**src/rtl/pc_fetch_if.sv**
```systemverilog
// Instruction-memory request/acknowledge bus between the fetch unit and imem.
// The fetch unit is the master; it holds req/addr stable until ack.
interface pc_fetch_if;
  logic        imem_req;
  logic [31:0] imem_addr;
  logic        imem_ack;
  logic [31:0] imem_rdata;

  modport master (output imem_req, imem_addr, input imem_ack, imem_rdata);
  modport slave  (input imem_req, imem_addr, output imem_ack, imem_rdata);
endinterface

```
**src/rtl/pc_fetch.sv**
```systemverilog
// Fetch front end: owns the fetch PC, issues imem requests, buffers words for F/D
// (output buffer plus one skid entry) and redirects after the branch delay slot.
module pc_fetch #(
  parameter logic [31:0] RESET_PC = 32'h0000_3000
) (
  input  logic              clk,
  input  logic              reset,
  pc_fetch_if.master        imem,
  output logic              if_valid,
  output logic [31:0]       if_instr,
  output logic [31:0]       if_pc,
  input  logic              if_ready,
  input  logic              d_fire,
  input  logic              br_en,
  input  logic              cmp_y,
  input  logic [31:0]       br_pc,
  input  logic [15:0]       br_off,
  input  logic              j_en,
  input  logic [25:0]       j_idx,
  input  logic              jr_en,
  input  logic [31:0]       jr_tgt
);

  typedef enum logic {S_REQ, S_PARK} state_e;

  state_e      state_q, state_d;
  logic [31:0] fpc_q, fpc_d;
  logic        ov_q, ov_d;
  logic [31:0] oinstr_q, oinstr_d, opc_q, opc_d;
  logic        sv_q, sv_d;
  logic [31:0] sinstr_q, sinstr_d, spc_q, spc_d;
  logic        pv_q, pv_d;
  logic [31:0] ptgt_q, ptgt_d, pds_q, pds_d;
  logic        disc_q, disc_d;
  logic [31:0] rtgt_q, rtgt_d;

  function automatic logic [31:0] calc_target(
    input logic [31:0] pc, input logic [15:0] off, input logic je,
    input logic [25:0] idx, input logic jre, input logic [31:0] rt);
    logic signed [31:0] off_w;
    logic [31:0]        ds;
    logic [31:0]        t;
    off_w = {{14{off[15]}}, off, 2'b00};
    ds    = pc + 32'd4;
    if (jre)
      t = rt;
    else if (je)
      t = {ds[31:28], idx, 2'b00};
    else
      t = ds + $unsigned(off_w);
    return t & 32'hFFFF_FFFC;
  endfunction

  logic [31:0] ds_pc, tgt;
  logic        redirect, ack_fire, buf_free, word_keep;
  logic        ds_in_buf, ds_in_skid, ds_in_flight, ds_older;
  logic        kill_skid, kill_flight, bypass, hold_pend;

  assign ds_pc    = br_pc + 32'd4;
  assign tgt      = calc_target(br_pc, br_off, j_en, j_idx, jr_en, jr_tgt);
  assign redirect = d_fire & (jr_en | j_en | (br_en & cmp_y));
  assign ack_fire = (state_q == S_REQ) & imem.imem_ack;
  assign buf_free = !ov_q | if_ready;

  // Where the delay slot sits decides what is younger and must be thrown away.
  assign ds_in_buf    = ov_q & (opc_q == ds_pc);
  assign ds_in_skid   = sv_q & (spc_q == ds_pc);
  assign ds_in_flight = (state_q == S_REQ) & !disc_q & (fpc_q == ds_pc);
  assign ds_older     = ds_in_buf | ds_in_skid;
  assign kill_skid    = redirect & ds_in_buf;
  assign kill_flight  = redirect & ds_older & (state_q == S_REQ);
  assign bypass       = redirect & ds_in_flight & ack_fire;
  assign hold_pend    = redirect & !ds_older & !bypass;
  assign word_keep    = ack_fire & !disc_q & !kill_flight;

  always_comb begin
    state_d  = state_q;
    fpc_d    = fpc_q;
    ov_d     = ov_q;
    oinstr_d = oinstr_q;
    opc_d    = opc_q;
    sv_d     = sv_q;
    sinstr_d = sinstr_q;
    spc_d    = spc_q;
    pv_d     = pv_q;
    ptgt_d   = ptgt_q;
    pds_d    = pds_q;
    disc_d   = disc_q;
    rtgt_d   = rtgt_q;

    if (hold_pend) begin
      pv_d   = 1'b1;
      ptgt_d = tgt;
      pds_d  = ds_pc;
    end else if (redirect) begin
      pv_d = 1'b0;
    end

    if (ack_fire) begin
      disc_d = 1'b0;
      if (kill_flight | bypass) begin
        fpc_d = tgt;
      end else if (disc_q) begin
        fpc_d = rtgt_q;
      end else if (pv_q && (fpc_q == pds_q)) begin
        fpc_d = ptgt_q;
        if (!hold_pend) pv_d = 1'b0;
      end else begin
        fpc_d = fpc_q + 32'd4;
      end
    end else if (kill_flight) begin
      // The request cannot be withdrawn; absorb its ack and jump afterwards.
      disc_d = 1'b1;
      rtgt_d = tgt;
    end else if (redirect & ds_older) begin
      fpc_d = tgt;
    end

    if (kill_skid) sv_d = 1'b0;
    if (buf_free) begin
      if (sv_q && !kill_skid) begin
        ov_d     = 1'b1;
        oinstr_d = sinstr_q;
        opc_d    = spc_q;
        sv_d     = 1'b0;
      end else if (word_keep) begin
        ov_d     = 1'b1;
        oinstr_d = imem.imem_rdata;
        opc_d    = fpc_q;
      end else begin
        ov_d = 1'b0;
      end
    end else if (word_keep) begin
      sv_d     = 1'b1;
      sinstr_d = imem.imem_rdata;
      spc_d    = fpc_q;
    end

    case (state_q)
      S_REQ:   if (sv_d)  state_d = S_PARK;
      S_PARK:  if (!sv_d) state_d = S_REQ;
      default: state_d = S_REQ;
    endcase
  end

  always_ff @(posedge clk) begin
    if (reset) begin
      state_q  <= S_REQ;
      fpc_q    <= RESET_PC;
      ov_q     <= 1'b0;
      oinstr_q <= 32'd0;
      opc_q    <= 32'd0;
      sv_q     <= 1'b0;
      pv_q     <= 1'b0;
      disc_q   <= 1'b0;
    end else begin
      state_q  <= state_d;
      fpc_q    <= fpc_d;
      ov_q     <= ov_d;
      oinstr_q <= oinstr_d;
      opc_q    <= opc_d;
      sv_q     <= sv_d;
      pv_q     <= pv_d;
      disc_q   <= disc_d;
    end
  end

  // Payload registers are only meaningful under their valid flags.
  always_ff @(posedge clk) begin
    sinstr_q <= sinstr_d;
    spc_q    <= spc_d;
    ptgt_q   <= ptgt_d;
    pds_q    <= pds_d;
    rtgt_q   <= rtgt_d;
  end

  assign imem.imem_req  = (state_q == S_REQ);
  assign imem.imem_addr = fpc_q;
  assign if_valid       = ov_q;
  assign if_instr       = oinstr_q;
  assign if_pc          = opc_q;

endmodule
```
**src/flat_wrapper.sv**
```systemverilog
// flat-port wrapper written by rule: the top's interface ports become plain ports
module pc_fetch_flat 
#(
  parameter logic [31:0] RESET_PC = 32'h0000_3000
)
  (clk, reset, if_valid, if_instr, if_pc, if_ready, d_fire, br_en, cmp_y, br_pc, br_off, j_en, j_idx, jr_en, jr_tgt, imem_imem_req, imem_imem_addr, imem_imem_ack, imem_imem_rdata);
  pc_fetch_if imem_i ();
  input  logic clk;
  input  logic reset;
  output logic if_valid;
  output logic [31:0] if_instr;
  output logic [31:0] if_pc;
  input  logic if_ready;
  input  logic d_fire;
  input  logic br_en;
  input  logic cmp_y;
  input  logic [31:0] br_pc;
  input  logic [15:0] br_off;
  input  logic j_en;
  input  logic [25:0] j_idx;
  input  logic jr_en;
  input  logic [31:0] jr_tgt;
  output wire logic [$bits(imem_i.imem_req)-1:0] imem_imem_req;
  output wire logic [$bits(imem_i.imem_addr)-1:0] imem_imem_addr;
  input wire logic [$bits(imem_i.imem_ack)-1:0] imem_imem_ack;
  input wire logic [$bits(imem_i.imem_rdata)-1:0] imem_imem_rdata;
  assign imem_imem_req = imem_i.imem_req;
  assign imem_imem_addr = imem_i.imem_addr;
  assign imem_i.imem_ack = imem_imem_ack;
  assign imem_i.imem_rdata = imem_imem_rdata;
  pc_fetch #(.RESET_PC(RESET_PC)) u_core (.clk(clk), .reset(reset), .imem(imem_i), .if_valid(if_valid), .if_instr(if_instr), .if_pc(if_pc), .if_ready(if_ready), .d_fire(d_fire), .br_en(br_en), .cmp_y(cmp_y), .br_pc(br_pc), .br_off(br_off), .j_en(j_en), .j_idx(j_idx), .jr_en(jr_en), .jr_tgt(jr_tgt));
endmodule
```
**config.mk**
```make
export PLATFORM = asap7
export DESIGN_NAME = pc_fetch_flat
export DESIGN_NICKNAME = d
export VERILOG_FILES = /design/src/rtl/pc_fetch_if.sv /design/src/rtl/pc_fetch.sv /design/src/flat_wrapper.sv
export SDC_FILE = /design/constraint.sdc
export NUM_CORES = 1
export LEC_CHECK = 0
export BUFFER_PORTS_ARGS = -buffer_cell BUFx4_ASAP7_75t_R
export CAP_MARGIN = 10
export CELL_PAD_IN_SITES_DETAIL_PLACEMENT = 0
export CELL_PAD_IN_SITES_GLOBAL_PLACEMENT = 1
export CORE_MARGIN = 3
export CORE_UTILIZATION = 42
export CORNER = TC
export CTS_BUF_LIST = BUFx4_ASAP7_75t_R
export DETAILED_ROUTE_END_ITERATION = 10
export HOLD_SLACK_MARGIN = 6.0
export MAX_ROUTING_LAYER = M5
export PLACE_DENSITY = 0.78
export SYNTH_ARGS = -nofsm -noshare
export SYNTH_HDL_FRONTEND = slang
export SYNTH_SLANG_ARGS = --single-unit
```
**constraint.sdc**
```tcl
# times in ps, capacitances in fF
create_clock -name clk -period 530 [get_ports clk]
set_input_delay 26.5 -clock clk [delete_from_list [all_inputs] [get_ports clk]]
set_output_delay 26.5 -clock clk [all_outputs]
set_load 2 [all_outputs]
```
**asap7_excerpts/config.mk**
```make
# Excerpt of asap7/config.mk
# A value set with ?= is a default, which the design's own settings replace.
export DONT_USE_CELLS          = *x1p*_ASAP7* *xp*_ASAP7*
export DONT_USE_CELLS          += SDF* ICG*
export PLACE_DENSITY ?= 0.60
export MIN_ROUTING_LAYER       ?= M2
export MIN_CLK_ROUTING_LAYER   ?= M4
export MAX_ROUTING_LAYER       ?= M7
```
**asap7_excerpts/tech.lef**
```lef
# Excerpt of asap7/lef/asap7_tech_1x_201209.lef
LAYER M2
  TYPE ROUTING ;
  DIRECTION HORIZONTAL ;
  WIDTH 0.018 ;
  PITCH 0.045 0.036 ;
END M2
LAYER M3
  TYPE ROUTING ;
  DIRECTION VERTICAL ;
  PITCH 0.036 ;
  WIDTH 0.018 ;
END M3
LAYER M4
  TYPE ROUTING ;
  DIRECTION HORIZONTAL ;
  PITCH 0.048 ;
  WIDTH 0.024 ;
END M4
LAYER M5
  TYPE ROUTING ;
  DIRECTION VERTICAL ;
  PITCH 0.048 ;
  WIDTH 0.024 ;
END M5
LAYER M6
  TYPE ROUTING ;
  DIRECTION HORIZONTAL ;
  PITCH 0.064 ;
  WIDTH 0.032 ;
END M6
LAYER M7
  TYPE ROUTING ;
  DIRECTION VERTICAL ;
  PITCH 0.064 ;
  WIDTH 0.032 ;
  TYPE ROUTING ;
  DIRECTION VERTICAL ;
END M7
# Excerpt of asap7/lef/asap7sc7p5t_28_R_1x_220121a.lef
SITE asap7sc7p5t
  CLASS CORE ;
  SIZE 0.054 BY 0.270 ;
END asap7sc7p5t
```
**asap7_excerpts/setRC.tcl**
```tcl
# Excerpt of asap7/setRC.tcl
# kohm/um and fF/um, for estimates until the routed wires are extracted.
set_layer_rc -layer M2 -resistance 4.62311E-02 -capacitance 1.84542E-01
set_layer_rc -layer M3 -resistance 3.63251E-02 -capacitance 1.53955E-01
set_layer_rc -layer M4 -resistance 2.03083E-02 -capacitance 1.89434E-01
set_layer_rc -layer M5 -resistance 1.93005E-02 -capacitance 1.71593E-01
set_layer_rc -layer M6 -resistance 1.18619E-02 -capacitance 1.76146E-01
set_layer_rc -layer M7 -resistance 1.25311E-02 -capacitance 1.47030E-01
set_wire_rc -signal -resistance 3.23151E-02 -capacitance 1.73323E-01
set_wire_rc -clock -resistance 5.13971E-02 -capacitance 1.44549E-01
```
**asap7_excerpts/cells.lib**
```liberty
/* Excerpt of the cell library that the flow read, with its values unchanged. It holds, for a
   selection of cell families, the type with the most total area after synthesis (run 1). It also
   covers part of the worst setup path after synthesis (run 1). Some of that path's arcs have their
   delay table, with only the index points near the path's slews and loads. The other tables are
   samples, cut to their first index points. Units and nominal conditions, the same in each file,
   are given once. Other cells, attributes and tables are omitted. */
/* asap7/lib/NLDM/asap7sc7p5t_AO_RVT_TT_nldm_211120.lib.gz */
library (asap7sc7p5t_AO_RVT_TT_nldm_211120) {
  delay_model : table_lookup;
  capacitive_load_unit (1,ff);
  leakage_power_unit : "1pW";
  time_unit : "1ps";
  voltage_unit : "1V";
  nom_temperature : 25;
  nom_voltage : 0.7;
  operating_conditions (PVT_0P7V_25C) {
    process : 1;
    temperature : 25;
    voltage : 0.7;
  }
  cell (AOI211x1_ASAP7_75t_R) {
    area : 0.17496;
    leakage_power () {
      value : 89.8689;
    }
    pin (Y) {
      direction : output;
      function : "(!A1 * !B * !C) + (!A2 * !B * !C)";
    }
    pin (A1) {
      direction : input;
      capacitance : 0.821352;
      rise_capacitance : 0.813361;
      fall_capacitance : 0.821352;
    }
    pin (A2) {
      direction : input;
      capacitance : 0.905058;
      rise_capacitance : 0.889274;
      fall_capacitance : 0.905058;
    }
    pin (B) {
      direction : input;
      capacitance : 0.880672;
      rise_capacitance : 0.866963;
      fall_capacitance : 0.880672;
    }
    pin (C) {
      direction : input;
      capacitance : 0.96419;
      rise_capacitance : 0.96419;
      fall_capacitance : 0.96351;
    }
  }
}
/* asap7/lib/NLDM/asap7sc7p5t_INVBUF_RVT_TT_nldm_220122.lib.gz */
library (asap7sc7p5t_INVBUF_RVT_TT_nldm_211120) {
  lu_table_template (delay_template_7x7_x1) {
    variable_1 : input_net_transition;
    variable_2 : total_output_net_capacitance;
  }
  cell (BUFx3_ASAP7_75t_R) {
    area : 0.08748;
    pin (Y) {
      direction : output;
      function : "A";
      timing () {
        related_pin : "A";
        timing_sense : positive_unate;
        timing_type : combinational;
        cell_fall (delay_template_7x7_x1) {
          index_1 ("5, 10, 20, 40");
          index_2 ("2.88, 5.76");
          values ( \
            "18.8667, 22.6254", \
            "20.5664, 24.3236", \
            "24.2364, 27.9728", \
            "30.5576, 34.4179" \
          );
        }
      }
    }
    pin (A) {
      direction : input;
      capacitance : 0.62959;
      rise_capacitance : 0.62959;
      fall_capacitance : 0.629566;
    }
  }
}
/* asap7/lib/NLDM/asap7sc7p5t_OA_RVT_TT_nldm_211120.lib.gz */
library (asap7sc7p5t_OA_RVT_TT_nldm_211120) {
  lu_table_template (delay_template_7x7_x1) {
    variable_1 : input_net_transition;
    variable_2 : total_output_net_capacitance;
  }
  cell (OA211x2_ASAP7_75t_R) {
    area : 0.11664;
    leakage_power () {
      value : 158.446;
    }
    pin (Y) {
      direction : output;
      function : "(A1 * B * C) + (A2 * B * C)";
      timing () {
        related_pin : "A2";
        timing_sense : positive_unate;
        timing_type : combinational;
        cell_fall (delay_template_7x7_x1) {
          index_1 ("10, 20");
          index_2 ("1.44, 2.88");
          values ( \
            "32.887, 36.8456", \
            "35.7935, 39.7477" \
          );
        }
      }
    }
    pin (A1) {
      direction : input;
      capacitance : 0.488092;
      rise_capacitance : 0.483123;
      fall_capacitance : 0.488092;
    }
    pin (A2) {
      direction : input;
      capacitance : 0.516908;
      rise_capacitance : 0.516651;
      fall_capacitance : 0.516908;
    }
    pin (B) {
      direction : input;
      capacitance : 0.393812;
      rise_capacitance : 0.393812;
      fall_capacitance : 0.387549;
    }
    pin (C) {
      direction : input;
      capacitance : 0.404454;
      rise_capacitance : 0.404454;
      fall_capacitance : 0.395856;
    }
  }
}
/* asap7/lib/NLDM/asap7sc7p5t_SEQ_RVT_TT_nldm_220123.lib */
library (asap7sc7p5t_SEQ_RVT_TT_nldm_220123) {
  lu_table_template (delay_template_7x7) {
    variable_1 : input_net_transition;
    variable_2 : total_output_net_capacitance;
  }
  power_lut_template (passive_power_template_7x1) {
    variable_1 : input_transition_time;
  }
  cell (DFFHQNx1_ASAP7_75t_R) {
    area : 0.2916;
    leakage_power () {
      value : 229.737;
    }
    pin (QN) {
      direction : output;
      function : "IQN";
      timing () {
        related_pin : "CLK";
        timing_sense : non_unate;
        timing_type : rising_edge;
        cell_fall (delay_template_7x7) {
          index_1 ("5, 10");
          index_2 ("0.72, 1.44");
          values ( \
            "45.3965, 50.6291", \
            "47.1353, 52.3665" \
          );
        }
      }
    }
    pin (CLK) {
      direction : input;
      capacitance : 0.474736;
      rise_capacitance : 0.474467;
      fall_capacitance : 0.474736;
      internal_power () {
        when : "(!D * !QN)";
        fall_power (passive_power_template_7x1) {
          index_1 ("5, 10");
          values ( \
            "0.573837, 0.570405" \
          );
        }
      }
    }
    pin (D) {
      direction : input;
      capacitance : 0.558822;
      rise_capacitance : 0.558822;
      fall_capacitance : 0.555706;
    }
    ff (IQN,IQNN) {
      clocked_on : "CLK";
      next_state : "!D";
    }
  }
}
/* asap7/lib/NLDM/asap7sc7p5t_SIMPLE_RVT_TT_nldm_211120.lib.gz */
library (asap7sc7p5t_SIMPLE_RVT_TT_nldm_211120) {
  lu_table_template (delay_template_7x7_x1) {
    variable_1 : input_net_transition;
    variable_2 : total_output_net_capacitance;
  }
  power_lut_template (power_template_7x7_x1) {
    variable_1 : input_transition_time;
    variable_2 : total_output_net_capacitance;
  }
  cell (NAND2x1_ASAP7_75t_R) {
    area : 0.08748;
    leakage_power () {
      value : 91.2355;
    }
    pin (Y) {
      direction : output;
      function : "(!A) + (!B)";
    }
    pin (A) {
      direction : input;
      capacitance : 0.990183;
      rise_capacitance : 0.990183;
      fall_capacitance : 0.953971;
    }
    pin (B) {
      direction : input;
      capacitance : 0.990331;
      rise_capacitance : 0.988843;
      fall_capacitance : 0.990331;
    }
  }
  cell (OR5x1_ASAP7_75t_R) {
    area : 0.11664;
    pin (Y) {
      direction : output;
      function : "(A) + (B) + (C) + (D) + (E)";
      timing () {
        related_pin : "C";
        timing_sense : positive_unate;
        timing_type : combinational;
        cell_fall (delay_template_7x7_x1) {
          index_1 ("10, 20");
          index_2 ("1.44, 2.88");
          values ( \
            "48.6544, 55.9246", \
            "50.6988, 57.9767" \
          );
        }
      }
    }
    pin (A) {
      direction : input;
      capacitance : 0.516661;
      rise_capacitance : 0.516661;
      fall_capacitance : 0.515297;
    }
    pin (B) {
      direction : input;
      capacitance : 0.469667;
      rise_capacitance : 0.458156;
      fall_capacitance : 0.469667;
    }
    pin (C) {
      direction : input;
      capacitance : 0.468006;
      rise_capacitance : 0.456165;
      fall_capacitance : 0.468006;
    }
    pin (D) {
      direction : input;
      capacitance : 0.468636;
      rise_capacitance : 0.457041;
      fall_capacitance : 0.468636;
    }
    pin (E) {
      direction : input;
      capacitance : 0.505944;
      rise_capacitance : 0.493509;
      fall_capacitance : 0.505944;
    }
  }
  cell (XNOR2x2_ASAP7_75t_R) {
    area : 0.16038;
    leakage_power () {
      value : 236.537;
    }
    pin (Y) {
      direction : output;
      function : "(A * B) + (!A * !B)";
      internal_power () {
        related_pin : "B";
        when : "!A";
        rise_power (power_template_7x7_x1) {
          index_1 ("5, 10, 20");
          index_2 ("1.44, 2.88");
          values ( \
            "0.489691, 0.497529", \
            "0.485732, 0.493245", \
            "0.479902, 0.487415" \
          );
        }
      }
    }
    pin (A) {
      direction : input;
      capacitance : 0.972655;
      rise_capacitance : 0.968393;
      fall_capacitance : 0.972655;
    }
    pin (B) {
      direction : input;
      capacitance : 0.940348;
      rise_capacitance : 0.940348;
      fall_capacitance : 0.83577;
    }
  }
}
```
* Cells and area after synthesis (run 1), for the excerpt's cell types
** Cells by type
- DFFHQNx1 :: count 250, area 72.900 um2
- XNOR2x2 :: count 151, area 24.217 um2
- NAND2x1 :: count 237, area 20.733 um2
- OA211x2 :: count 139, area 16.213 um2
- AOI211x1 :: count 87, area 15.222 um2
- OR5x1 :: count 11, area 1.283 um2
- BUFx3 :: count 8, area 0.700 um2
- other types (40) :: count 1142, area 105.763 um2
- total :: count 2025, area 257.031 um2

* Slew, load and delay along the worst setup path after synthesis (run 1)
No wires, ideal clock.
** Start of the path
- Path type :: reg-to-reg
- Clock arrival at the launching flip-flop :: 0.0 ps
** Arc by arc
- DFFHQNx1 :: arc CLK->QN, edge in and out rise->fall, slew at the input 0.0 ps, fanout 1, load capacitance 0.63 fF, cell delay 43.0 ps, arrival at the output 43.0 ps
- BUFx3 :: arc A->Y, edge in and out fall->fall, slew at the input 18.0 ps, fanout 6, load capacitance 4.49 fF, cell delay 25.6 ps, arrival at the output 68.6 ps
- OR5x1 :: arc C->Y, edge in and out fall->fall, slew at the input 14.8 ps, fanout 4, load capacitance 2.60 fF, cell delay 55.5 ps, arrival at the output 124.1 ps
- OR5x1 :: arc E->Y, edge in and out fall->fall, slew at the input 29.8 ps, fanout 6, load capacitance 3.80 fF, cell delay 65.6 ps, arrival at the output 189.7 ps
- OR3x1 :: arc B->Y, edge in and out fall->fall, slew at the input 37.5 ps, fanout 5, load capacitance 3.81 fF, cell delay 47.8 ps, arrival at the output 237.5 ps
- OR4x1 :: arc D->Y, edge in and out fall->fall, slew at the input 32.3 ps, fanout 3, load capacitance 2.34 fF, cell delay 49.8 ps, arrival at the output 287.4 ps
- OR3x1 :: arc C->Y, edge in and out fall->fall, slew at the input 25.4 ps, fanout 4, load capacitance 2.93 fF, cell delay 41.9 ps, arrival at the output 329.3 ps
- OR3x1 :: arc C->Y, edge in and out fall->fall, slew at the input 26.8 ps, fanout 4, load capacitance 2.93 fF, cell delay 42.1 ps, arrival at the output 371.4 ps
- OR3x1 :: arc C->Y, edge in and out fall->fall, slew at the input 26.9 ps, fanout 3, load capacitance 2.31 fF, cell delay 39.6 ps, arrival at the output 411.0 ps
- OR2x2 :: arc B->Y, edge in and out fall->fall, slew at the input 22.8 ps, fanout 1, load capacitance 1.52 fF, cell delay 28.3 ps, arrival at the output 439.4 ps
- XNOR2x1 :: arc B->Y, edge in and out fall->fall, slew at the input 12.0 ps, fanout 1, load capacitance 0.52 fF, cell delay 19.2 ps, arrival at the output 458.6 ps
- OA211x2 :: arc A2->Y, edge in and out fall->fall, slew at the input 11.5 ps, fanout 1, load capacitance 0.58 fF, cell delay 31.0 ps, arrival at the output 489.5 ps
- OA21x2 :: arc A2->Y, edge in and out fall->fall, slew at the input 12.7 ps, fanout 1, load capacitance 0.57 fF, cell delay 23.8 ps, arrival at the output 513.4 ps
- OR4x1 :: arc D->Y, edge in and out fall->fall, slew at the input 8.4 ps, fanout 1, load capacitance 0.96 fF, cell delay 38.7 ps, arrival at the output 552.1 ps
- AOI21x1 :: arc A2->Y, edge in and out fall->rise, slew at the input 16.0 ps, fanout 1, load capacitance 0.56 fF, cell delay 12.4 ps, arrival at the output 564.5 ps
** End of the path
- Arrival :: 564.5 ps
- Data required time :: 508.4 ps
- Setup slack :: -56.2 ps

==> summary.md, run 1 <==
| Metric | Value |
|---|---|
| Status | `finished with violations` |
| Failing checks | `negative setup slack` |
| Cell variety after synth | `47` |
| R2R setup slack | `-3 ps` |
| Rel. slew slack | `0.2831` |
| Total power | `1.837 mW` |
| Mapped Area | `257.0 µm²` |
| Clock transition at the registers of the reported paths | `18 ps` |
| Gr usage total | `0.1356` |
| Worst hold endpoint | `u_core.rtgt_q[17]` |
| FMAX | `1875 MHz` |
| Worst-case clock buffer depth | `3` |
| Reg-to-Reg End | `u_core.imem.imem_addr[31]` |
| Total number of vias | `22,306` |
| Final Core Density | `0.5422` |
| Vias per std cell | `7.857` |
| Nets@finish | `2,776` |
| H-tree levels | `2` |
| Detailed Routing Iterations Pass 1 | `4` |
| Crit Path Max Fanout | `2` |
| Power density cells | `5650 mW/mm²` |
| Largest net degree at the start of global routing | `55` |
| RSZ-0062 raised after global routing | `yes` |
| DRC | `0` |
| Clock skew | `10.51 ps` |
| Starting Density | `0.4286` |
| Simple-gate portion of the synthesized area | `0.2222` |
| Adder-cell share of the synthesized area | `0.004141` |
| CTS Root Cell | `BUFx4` |
| Fraction of layout cells with a size suffix above 1 | `0.5322` |
| Final setup violation count | `1` |
| TritonCTS clock tree | `done` |
| Most common cell after layout, fill and taps aside | `BUFx4` |
| Final worst slack | `-3.239 ps` |
| Max_cap viols | `0` |
| Leak | `289.3 nW` |
| First-pass GRT wire length | `12.10 mm` |
| Syn avg cell area | `0.1269 µm²` |
| Cells after synthesis | `2,025` |
| Compound-gate portion of the synthesized area | `0.2935` |
| Required @ worst endpoint | `610 ps` |
| Placer Congestion | `0.6986` |
| Num rows | `90` |
| Multi-input logic area | `166.3 µm²` |
| Largest family of logic cells by synthesized area | `compound AO/OA/AOI/OAI gates` |
| Clock net sink count | `250` |
| Final min period | `533.2 ps` |
| Min-delay worst type | `in -> reg` |
| Final worst-path cycle share | `1.006` |
| DRT antenna net count | `0` |
| CP Launch Point | `u_core.imem.imem_addr[2]` |
| Most frequent cells in the layout | `BUFx4 (309), DFFHQNx1 (249), NAND2x1 (236)` |
| Vias in the first global route | `19,756` |
| WL/cell | `3.029 µm` |
| Register bit count reported by yosys | `250` |
| Nature of the critical path startpoint | `register` |
| Reg2reg start | `u_core.imem.imem_addr[2]` |
| Max stage delay on crit path | `69 ps` |
| Clock Latency Late Sink | `102 ps` |
| Cell chain of the critical path | `OR5x1 > OR5x1 > OR3x1 > OR4x1 > OR3x1 > OR3x1 > OR3x1 > OR2x2 > XNOR2x1 > OA211x2 > OA21x2 > OR4x1 > AOI21x1` |
| Register area | `72.91 µm²` |
| DP HPWL | `6.706 mm` |
| Reg2reg path depth | `13` |
| Fillers | `3,033` |
| Max IR drop VDD | `1835 µV` |
| Cells on Worst Hold Path | `5` |
| Area Overhead vs Synth | `26.50%` |
| PortBufs | `238` |
| Worst-Margin Slew | `229.4 ps` |
| Top cell type by total area after synthesis | `DFFHQNx1` |
| Hold_ws | `11.12 ps` |
| Num CTS Buffers | `45` |
| Xor and xnor area share after synthesis | `0.1217` |
| Die X-Extent | `30.74 µm` |
| Core area | `599.7 µm²` |
| DRT iter0 DRCs | `537` |
| Hold path startpoint | `j_idx[15]` |
| CP max-delay cell | `DFFHQNx2` |
| I/O pin cnt | `245` |
| Slew Viols, Final | `0` |
| Final antenna diode count | `0` |
| Die area | `944.8 µm²` |
| YS warnings | `1` |
| Synth top area cells | `DFFHQNx1 (28%), XNOR2x2 (9.4%), NAND2x1 (8.1%)` |
| Critical path arrival | `613 ps` |
| WL final | `8.599 mm` |
| Sequential fraction of the synthesis area | `0.2836` |
| Gr ovfl total | `0` |
| Crit end category | `register` |
| Hold Fails Final Rpt | `0` |
| Die Y | `30.74 µm` |
| Top cell by count, worst path | `OR3x1` |
| Yosys top cell area share | `0.2836` |
| WS Path Type | `reg -> reg` |
## where the power goes
part | total, mW | switching, mW | internal (mW)
clock | 0.456 | 0.215 | 0.241
sequential | 0.739 | 0.0710 | 0.668
combinational | 0.642 | 0.274 | 0.367
total | 1.84 | 0.561 | 1.28
## Yosys cell counts, drive strengths merged
library cell	number
NAND2	237
OAI21	23
AO32	9
AND2	59
TIELO	1
AND3	44
AOI22	2
OR5	11
AO222	2
XNOR2	152
OA222	2
OR2	37
AO33	1
OA33	1
AOI21	46
AO22	10
AO21	123
AOI211	87
AND4	31
OA221	2
OA31	2
AO31	4
OA21	156
NOR3	5
AND5	19
OA22	5
NOR2	72
NAND3	4
AO221	7
OR3	69
OR4	29
INV	173
OAI22	5
DFFHQN	250
XOR2	43
FA	2
AO211	3
OA211	139
AOI221	3
MAJ	5
BUF	150
## sequential cells by signal, indices dropped and copies added, names as in the netlist
name,flops
u_core.imem.imem_addr,30
u_core.sv_q,1
u_core.ptgt_q,30
u_core.if_instr,32
u_core.if_pc,30
u_core.sinstr_q,32
u_core.if_valid,1
u_core.pds_q,32
u_core.disc_q,1
u_core.pv_q,1
u_core.rtgt_q,30
u_core.spc_q,30
## worst max-delay path by stage
stage	endpoint	slack (ps)	cells past startpoint
final	u_core.imem.imem_addr[31]	-3	13
after global routing	u_core.imem.imem_addr[31]	-9	13
after CTS	u_core.imem.imem_addr[9]	0.3	13
after detailed placement	u_core.imem.imem_addr[23]	-27	18
after global placement	u_core.imem.imem_addr[23]	-25	18
after floorplan	u_core.imem.imem_addr[31]	-44	14
## worst max-delay path, delay by kind of cell, from the launching register on
kind,cells,cell delay [ps]
simple gates,9,350
compound gates,3,74
flops,1,69
xor+xnor,1,21
## cells by family (layout without fill, tap and decap cells)
| group | count (synthesis) | after routing |
|---|---|---|
| adders and majority gates | 7 | 7 |
| AOI/OAI and AO/OA | 632 | 632 |
| DFF | 250 | 250 |
| other | 1 | 4 |
| xor gates and xnor gates | 195 | 195 |
| buffers and inverters | 323 | 953 |
| and+or+nand+nor | 617 | 618 |
## area by class of cell
cell class                 count  area share
clock inverter                 8    0.001614
clock buffer                  71     0.02229
timing repair buffer         701      0.2004
multi-input combinational   1452      0.5114
sequential                   250      0.2242
tap                          180     0.01614
tie                            4   0.0005381
inverter                     173     0.02336
## through the flow
step / worst slack, ps / instances / cell area, µm² / setup TNS [ps]
finish: -3.239 / 2839 / 325.1 / -3.239
global route: -9.137 / 2839 / 325.1 / -9.137
CTS: 0.2667 / 2825 / 323.3 / 0
detailed placement: -26.71 / 2546 / 300.9 / -3199
global placement: -24.66 / 2546 / 300.9 / -2488
floorplan: -44.26 / 2028 / 259.1 / -1340
## metal layers
| layer | track usage | part of all wire | vias to the layer above | wire length, µm |
|---|---|---|---|---|
| M6 | - | 0 | 0 | 0 |
| M7 | - | 0 | - | 0 |
| M2 | 0.2323 | 0.36 | 12274 | 3128 |
| M1 | - | - | 8262 | - |
| M5 | 0.03006 | 0.045 | 0 | 384 |
| M3 | 0.2056 | 0.47 | 1526 | 4004 |
| M4 | 0.03894 | 0.13 | 244 | 1083 |
## timing repair
item / CTS / global route
hold buffers: 198 / 6
pin swaps: 2 / 6
resized for setup: 2 / 10
endpoints found under the hold margin: 135 / 10
cloned: 0 / 3
setup buffers: 2 / 5
endpoints found under the setup margin: 1 / 39
(Power assumes the default switching activity.)
==> inputs of run 2 (changes only) <==
--- a/config.mk
+++ b/config.mk
@@ -12,10 +12,8 @@
 export CORE_MARGIN = 3
 export CORE_UTILIZATION = 42
 export CORNER = TC
-export CTS_BUF_LIST = BUFx4_ASAP7_75t_R
 export DETAILED_ROUTE_END_ITERATION = 10
 export HOLD_SLACK_MARGIN = 6.0
-export MAX_ROUTING_LAYER = M5
 export PLACE_DENSITY = 0.78
 export SYNTH_ARGS = -nofsm -noshare
 export SYNTH_HDL_FRONTEND = slang
==> summary.md, run 2 (synthesized netlist as in run 1, its figures left out) <==
| Metric | Value |
|---|---|
| Status | `finished with violations` |
| Failing checks | `negative setup slack` |
| DRT iter0 DRCs | `493 (-8.2%)` |
| Placer Congestion | `0.6048 (-13%)` |
| Top cell by count, worst path | `OR3x1` |
| Max IR drop VDD | `2847 µV (+55%)` |
| Final setup violation count | `1 (unchanged)` |
| Slew Viols, Final | `0 (unchanged)` |
| DP Worst Slack | `-33.00 ps (-6.290 ps)` |
| Min-delay worst type | `in -> reg` |
| Vias in the first global route | `19,053 (-3.6%)` |
| Largest net degree at the start of global routing | `61 (+11%)` |
| Starting Density | `0.4286 (unchanged)` |
| Crit Path Max Fanout | `2 (unchanged)` |
| Crit end category | `register` |
| Power density cells | `5691 mW/mm² (+0.73%)` |
| Num rows | `90 (unchanged)` |
| Die X-Extent | `30.74 µm (unchanged)` |
| FMAX | `1878 MHz (+0.15%)` |
| WL/cell | `3.104 µm (+2.5%)` |
| Clock transition at the registers of the reported paths | `21 ps (+3 ps)` |
| I/O pin cnt | `245 (unchanged)` |
| Clock Latency Late Sink | `88 ps (-14 ps)` |
| Clk pwr share | `0.243 (-0.005)` |
| Area Overhead vs Synth | `23.57%` |
| Fraction of layout cells with a size suffix above 1 | `0.5081 (-0.02405)` |
| Nets@finish | `2,670 (-3.8%)` |
| Worst-Margin Slew | `220.1 ps (-9.341 ps)` |
| Core area | `599.7 µm² (unchanged)` |
| DRC | `0 (unchanged)` |
| Worst-case clock buffer depth | `3 (unchanged)` |
| Rel. slew slack | `0.3123 (+0.02919)` |
| Max_cap viols | `0 (unchanged)` |
| Final worst-path cycle share | `1.005 (-0.001476)` |
| H-tree levels | `1 (-1)` |
| Critical path arrival | `597 ps (-16 ps)` |
| Most common cell after layout, fill and taps aside | `DFFHQNx1` |
| Final worst slack | `-2.457 ps (+0.7822 ps)` |
| CP max-delay cell | `DFFHQNx2` |
| Comb pwr share | `0.348 (about the same)` |
| CP delay by family, top | `simple AND/OR/NAND/NOR gates` |
| Cell chain of the critical path | `OR5x1 > OR5x1 > OR3x1 > OR4x1 > OR3x1 > OR3x1 > OR3x1 > OR2x2 > XNOR2x1 > OA211x2 > OA21x2 > OR4x1 > AOI21x1` |
| Hold Fails Final Rpt | `0 (unchanged)` |
| Switching power | `0.5533 mW (-1.3%)` |
| Detailed Routing Iterations Pass 1 | `4 (unchanged)` |
| CTS Root Cell | `BUFx8` |
| Cells on Worst Hold Path | `4 (-1)` |
| Die area | `944.8 µm² (unchanged)` |
| First-pass GRT wire length | `11.80 mm (-2.5%)` |
| Sequential Power Share | `0.409 (+0.007)` |
| RSZ-0062 raised after global routing | `yes` |
| WS Path Type | `reg -> reg` |
| Hold_ws | `8.576 ps (-2.543 ps)` |
| Max stage delay on crit path | `70 ps (about the same)` |
| Total number of vias | `21,706 (-2.7%)` |
| Vias per std cell | `8.013 (+2.0%)` |
| Final min period | `532.5 ps (-0.7822 ps)` |
| Gr ovfl total | `0 (unchanged)` |
| Nature of the critical path startpoint | `register` |
| PortBufs | `238 (unchanged)` |
| Switching Share | `0.3061 (+0.0008367)` |
| Reg2reg path depth | `13 (unchanged)` |
| Required @ worst endpoint | `595 ps (-15 ps)` |
| Final antenna diode count | `0 (unchanged)` |
| Leak | `283.3 nW (-2.1%)` |
| CP Depth | `13 (unchanged)` |
| Buf/Inv on CP | `0 (unchanged)` |
| Clock net sink count | `250 (unchanged)` |
| Gr usage total | `0.1016 (-0.03402)` |
| DRT antenna net count | `0 (unchanged)` |
| Most frequent cells in the layout | `DFFHQNx1 (248), BUFx4 (238), NAND2x1 (236)` |
| Clock skew | `10.45 ps (-0.05910 ps)` |
| Num CTS Buffers | `16 (-64%)` |
| Pint | `1.254 mW (-1.7%)` |
| Final Core Density | `0.5296 (-0.01257)` |
| DP HPWL | `6.672 mm (-0.51%)` |
| Die Y | `30.74 µm (unchanged)` |
| TritonCTS clock tree | `done` |
| Total power | `1.808 mW (-1.6%)` |
| WL final | `8.409 mm (-2.2%)` |
-- run 2: changes by cell type in the layout (fill, tap and decap cells not counted), sizes merged --
cell and delta:
CKINVDC +1, BUF -126, INV -5
-- run 2: stage by stage --
stage	cell area [µm²]	TNS (ps)	instances
after global placement	301.0	-2533	2551
after global routing	317.6	-6.078	2709
after detailed placement	301.0	-3118	2551
final	317.6	-2.457	2709
after CTS	316.3	0	2699
after floorplan	259.1	-1340	2028
-- run 2: cell type report --
class | count | area (µm²)
fill | 3108 | 282.1
multi-input combinational | 1452 | 166.1
sequential | 250 | 72.93
timing repair buffer | 624 | 59.17
inverter | 173 | 7.596
clock buffer | 22 | 5.686
tap | 180 | 5.249
clock inverter | 4 | 0.7144
tie | 4 | 0.1750
-- run 2: tightest hold or removal path, cell delays in order --
cell	delay, ps
BUFx2	16
BUFx4	25
BUFx2	19
AO21x1	20
-- run 2: repair_timing --
action / in CTS / in global routing
setup buffers: 1 / 6
resized for setup: 1 / 10
pin swaps: 0 / 6
endpoints found under the hold margin: 109 / 1
gates cloned: 0 / 3
setup endpoints to repair: 1 / 10
hold buffers: 121 / 1
-- run 2: power by group through the flow --
stage	sequential, mW	combinational, mW	clock (mW)
floorplan	0.743	0.428	0
global route	0.743	0.652	0.458
CTS	0.740	0.624	0.440
detailed placement	0.757	0.592	0
global placement	0.755	0.589	0
finish	0.740	0.628	0.439
-- run 2: worst paths after layout --
kind	start	endpoint	slack [ps]
min reg2reg	u_core.rtgt_q[25]	u_core.rtgt_q[25]	52
max	u_core.imem.imem_addr[2]	u_core.imem.imem_addr[31]	-2
max reg2reg	u_core.imem.imem_addr[2]	u_core.imem.imem_addr[31]	-2
min	imem_imem_rdata[6]	u_core.sinstr_q[6]	9
-- run 2: layer usage --
metal	GRT usage	routed length (µm)	vias to the layer above
M6	0	0	0
M3	0.2016	3915	1530
M1	-	-	8027
M7	0	0	-
M4	0.03878	1094	201
M5	0.02519	337	0
M2	0.2274	3062	11948
==> inputs of run 3 (changes only) <==
--- a/config.mk
+++ b/config.mk
@@ -5,6 +5,7 @@
 export SDC_FILE = /design/constraint.sdc
 export NUM_CORES = 1
 export LEC_CHECK = 0
+export ABC_AREA = 1
 export BUFFER_PORTS_ARGS = -buffer_cell BUFx4_ASAP7_75t_R
 export CAP_MARGIN = 10
 export CELL_PAD_IN_SITES_DETAIL_PLACEMENT = 0
@@ -14,7 +15,8 @@
 export CORNER = TC
 export DETAILED_ROUTE_END_ITERATION = 10
 export HOLD_SLACK_MARGIN = 6.0
-export PLACE_DENSITY = 0.78
+export PLACE_DENSITY = 0.79
+export SETUP_SLACK_MARGIN = 50.0
 export SYNTH_ARGS = -nofsm -noshare
 export SYNTH_HDL_FRONTEND = slang
 export SYNTH_SLANG_ARGS = --single-unit
==> summary.md, run 3 <==
| Metric | Value |
|---|---|
| Status | `finished clean` |
| FMAX | `2127 MHz (+13%)` |
| Gr usage total | `0.1009 (-0.0006935)` |
| Synth top area cells | `DFFHQNx1 (25%), NOR2x1 (11%), NAND2x1 (10%)` |
| Rel. slew slack | `0.3943 (+0.08197)` |
| Top-count cell post-synth | `NOR2x1` |
| Placer Congestion | `0.6237 (+3.1%)` |
| Hold path startpoint | `br_pc[0]` |
| Power density cells | `5024 mW/mm² (-12%)` |
| Final worst-path cycle share | `0.8871 (-0.1175)` |
| Most common cell after layout, fill and taps aside | `NOR2x1` |
| DRT antenna net count | `0 (unchanged)` |
| Placed cell count | `3,110 (+22%)` |
| RSZ-0062 raised after global routing | `no` |
| Clock transition at the registers of the reported paths | `17 ps (-4 ps)` |
| Die Y | `32.39 µm (+5.4%)` |
| Crit end category | `register` |
| Max_cap viols | `0 (unchanged)` |
| PortBufs | `238 (unchanged)` |
| First-pass GRT wire length | `13.09 mm (+11%)` |
| Total number of vias | `24,056 (+11%)` |
| H-tree levels | `1 (unchanged)` |
| Final antenna diode count | `0 (unchanged)` |
| Sequential fraction of the synthesis area | `0.2492 (-0.03438)` |
| Switching Share | `0.3391 (+0.03298)` |
| CTS Root Cell | `BUFx8` |
| TritonCTS clock tree | `done` |
| I/O pin cnt | `245 (unchanged)` |
| Clock Latency Late Sink | `86 ps (-2 ps)` |
| WL final | `9.145 mm (+8.8%)` |
| Worst hold endpoint | `u_core.pds_q[0]` |
| Worst-case clock buffer depth | `3 (unchanged)` |
| DP HPWL | `7.555 mm (+13%)` |
| Nature of the critical path startpoint | `primary input` |
| Most used flip-flop cell after synthesis | `DFFHQNx1` |
| Core area | `683.0 µm² (+14%)` |
| Required @ worst endpoint | `598 ps (+3 ps)` |
| Top cell type by total area after synthesis | `DFFHQNx1` |
| Die area | `0.001049 mm² (+11%)` |
| Reg2reg path depth | `13 (unchanged)` |
| Final min period | `470.2 ps (-62.28 ps)` |
| DP Worst Slack | `-5.027 ps (+27.97 ps)` |
| Mapped Area | `292.5 µm² (+14%)` |
| Post-synthesis async set-or-reset flop share | `0 (unchanged)` |
| Starting Density | `0.4282 (about the same)` |
| R2R setup slack | `70 ps (+72 ps)` |
| Critical path arrival | `538 ps (-59 ps)` |
| Fraction of layout cells with a size suffix above 1 | `0.3448 (-0.1633)` |
| Sequential Power Share | `0.402 (-0.007)` |
| Final worst slack | `59.82 ps (+62.28 ps)` |
| Final Core Density | `0.5181 (-0.01152)` |
| Non-Filler Instances | `3,260 (+20%)` |
| Largest net degree at the start of global routing | `44 (-28%)` |
| Min-delay worst type | `in -> reg` |
| Switching power | `0.6028 mW (+8.9%)` |
| Synth top cells by count | `NOR2x1 (356), NAND2x1 (334), AO21x1 (323)` |
| Clk pwr share | `0.231 (-0.012)` |
| Fillers | `3,618 (+16%)` |
| Gr ovfl total | `0 (unchanged)` |
| Leak | `307.8 nW (+8.6%)` |
| Num rows | `96 (+6.7%)` |
| Most frequent cells in the layout | `NOR2x1 (350), AO21x1 (323), INVx1 (292)` |
| Clock net sink count | `250 (unchanged)` |
| Area Overhead vs Synth | `21.00%` |
| Slew Viols, Final | `0 (unchanged)` |
| YS warnings | `1 (unchanged)` |
| Cells on Worst Hold Path | `4 (unchanged)` |
| DRT iter0 DRCs | `369 (-25%)` |
| Reg2reg start | `u_core.imem.imem_addr[24]` |
| Detailed Routing Iterations Pass 1 | `4 (unchanged)` |
| Num CTS Buffers | `15 (-1)` |
| Reg-to-Reg End | `u_core.imem.imem_addr[31]` |
| Pint | `1.175 mW (-6.3%)` |
| TNS Setup | `0 ps (+2.457 ps)` |
| Crit Path Max Fanout | `40 (+38)` |
| Yosys top cell area share | `0.2492 (-0.03438)` |
| Syn avg cell area | `0.1143 µm² (-9.9%)` |
| Comb pwr share | `0.367 (+0.019)` |
| Cells after synthesis | `2,558 (+26%)` |
| Register bit count reported by yosys | `250 (unchanged)` |
| WL/cell | `2.805 µm (-9.6%)` |
| Clock skew | `9.470 ps (-0.9768 ps)` |
| Cell variety after synth | `39 (-17%)` |
| Max IR drop VDD | `2770 µV (-2.7%)` |
| WS Path Type | `in -> reg` |
| Hold Fails Final Rpt | `0 (unchanged)` |
| Final setup violation count | `0 (-1)` |
| Vias per std cell | `7.379 (-7.9%)` |
| Die X-Extent | `32.39 µm (+5.4%)` |
| Hold_ws | `9.050 ps (+0.4745 ps)` |
| Vias in the first global route | `21,602 (+13%)` |
| DRC | `0 (unchanged)` |
| Nets@finish | `3,160 (+18%)` |
| Worst-Margin Slew | `193.8 ps (-26.23 ps)` |
run 3: timing repair:
item / CTS / global route
hold buffers: 105 / 15
setup endpoints to repair: 3 / 5
cloned: 0 / 0
setup buffers: 0 / 5
gates resized for setup: 3 / 1
pin swaps: 0 / 1
hold endpoints to repair: 119 / 15
run 3: worst max-delay path by stage:
stage,start,to,slack (ps),depth (start not counted)
2_1_floorplan,br_pc[2],u_core.imem.imem_addr[30],19,20
3_3_place_gp,br_pc[2],u_core.pds_q[10],-2,19
3_5_place_dp,br_pc[2],u_core.pds_q[10],-5,20
4_1_cts,u_core.imem.imem_addr[4],u_core.imem.imem_addr[27],52,16
5_1_grt,br_pc[2],u_core.sinstr_q[17],53,23
6_report,br_pc[2],u_core.sinstr_q[17],60,23
run 3: critical path, cell delays in order:
cell and delay, ps:
BUFx4 27, NAND2x2 30, NOR2x2 34, BUFx6f 32
INVx2 14, NOR2x1 20, NAND3x1 27, BUFx3 25
INVx1 9, OAI21x1 14, NAND2x1 14, NAND2x1 17
NOR2x1 14, NAND2x1 17, NOR2x1 17, NAND3x1 16
AOI21x1 21, NOR2x1 23, NAND2x2 23, BUFx24 41
NAND2x1 17, OA21x2 23, BUFx2 17
run 3: through the flow:
stage	area [µm²]	total power [mW]
after floorplan	300.5	1.210
after global placement	339.0	1.358
after detailed placement	339.0	1.363
after CTS	352.4	1.776
after global routing	353.9	1.823
final	353.9	1.778
run 3: kinds of logic (layout without fill, tap and decap cells):
family                   count (synthesis)  in the layout  share of synthesized area
XOR/XNOR                               144            144                    0.07896
flip-flops                             250            250                     0.2492
adder cells (fa/ha/maj)                  4              4                   0.002293
AND/OR/NAND/NOR                        931            931                     0.3056
other                                    1              4                  0.0001495
AO/OA/AOI/OAI                          785            785                     0.2812
buffers and inverters                  443            901                    0.08260
run 3: final cells by class:
cell class	instances	area, µm²	area share
Tap cell	241	7.028	0.01986
Multi-Input combinational cell	1864	200.2	0.5657
Clock inverter	2	0.2187	0.0006180
Timing Repair Buffer	574	54.73	0.1547
Inverter	302	13.38	0.03782
Tie cell	4	0.1750	0.0004944
Sequential cell	250	72.90	0.2060
Clock buffer	23	5.263	0.01487
run 3: routing by layer:
layer	vias to the layer above	global-route usage	wire length, µm
M4	235	0.03395	1044
M7	-	0	0
M2	13275	0.2182	3275
M3	1407	0.2083	4383
M5	0	0.02815	441
M1	9139	-	-
M6	0	0	0
run 3: power by group through the flow:
stage / Clock (mW) / Sequential (mW) / Combinational, mW
6_report: 0.411 / 0.714 / 0.652
5_1_grt: 0.427 / 0.717 / 0.680
4_1_cts: 0.410 / 0.715 / 0.650
3_5_place_dp: 0 / 0.732 / 0.631
3_3_place_gp: 0 / 0.732 / 0.626
2_1_floorplan: 0 / 0.720 / 0.490
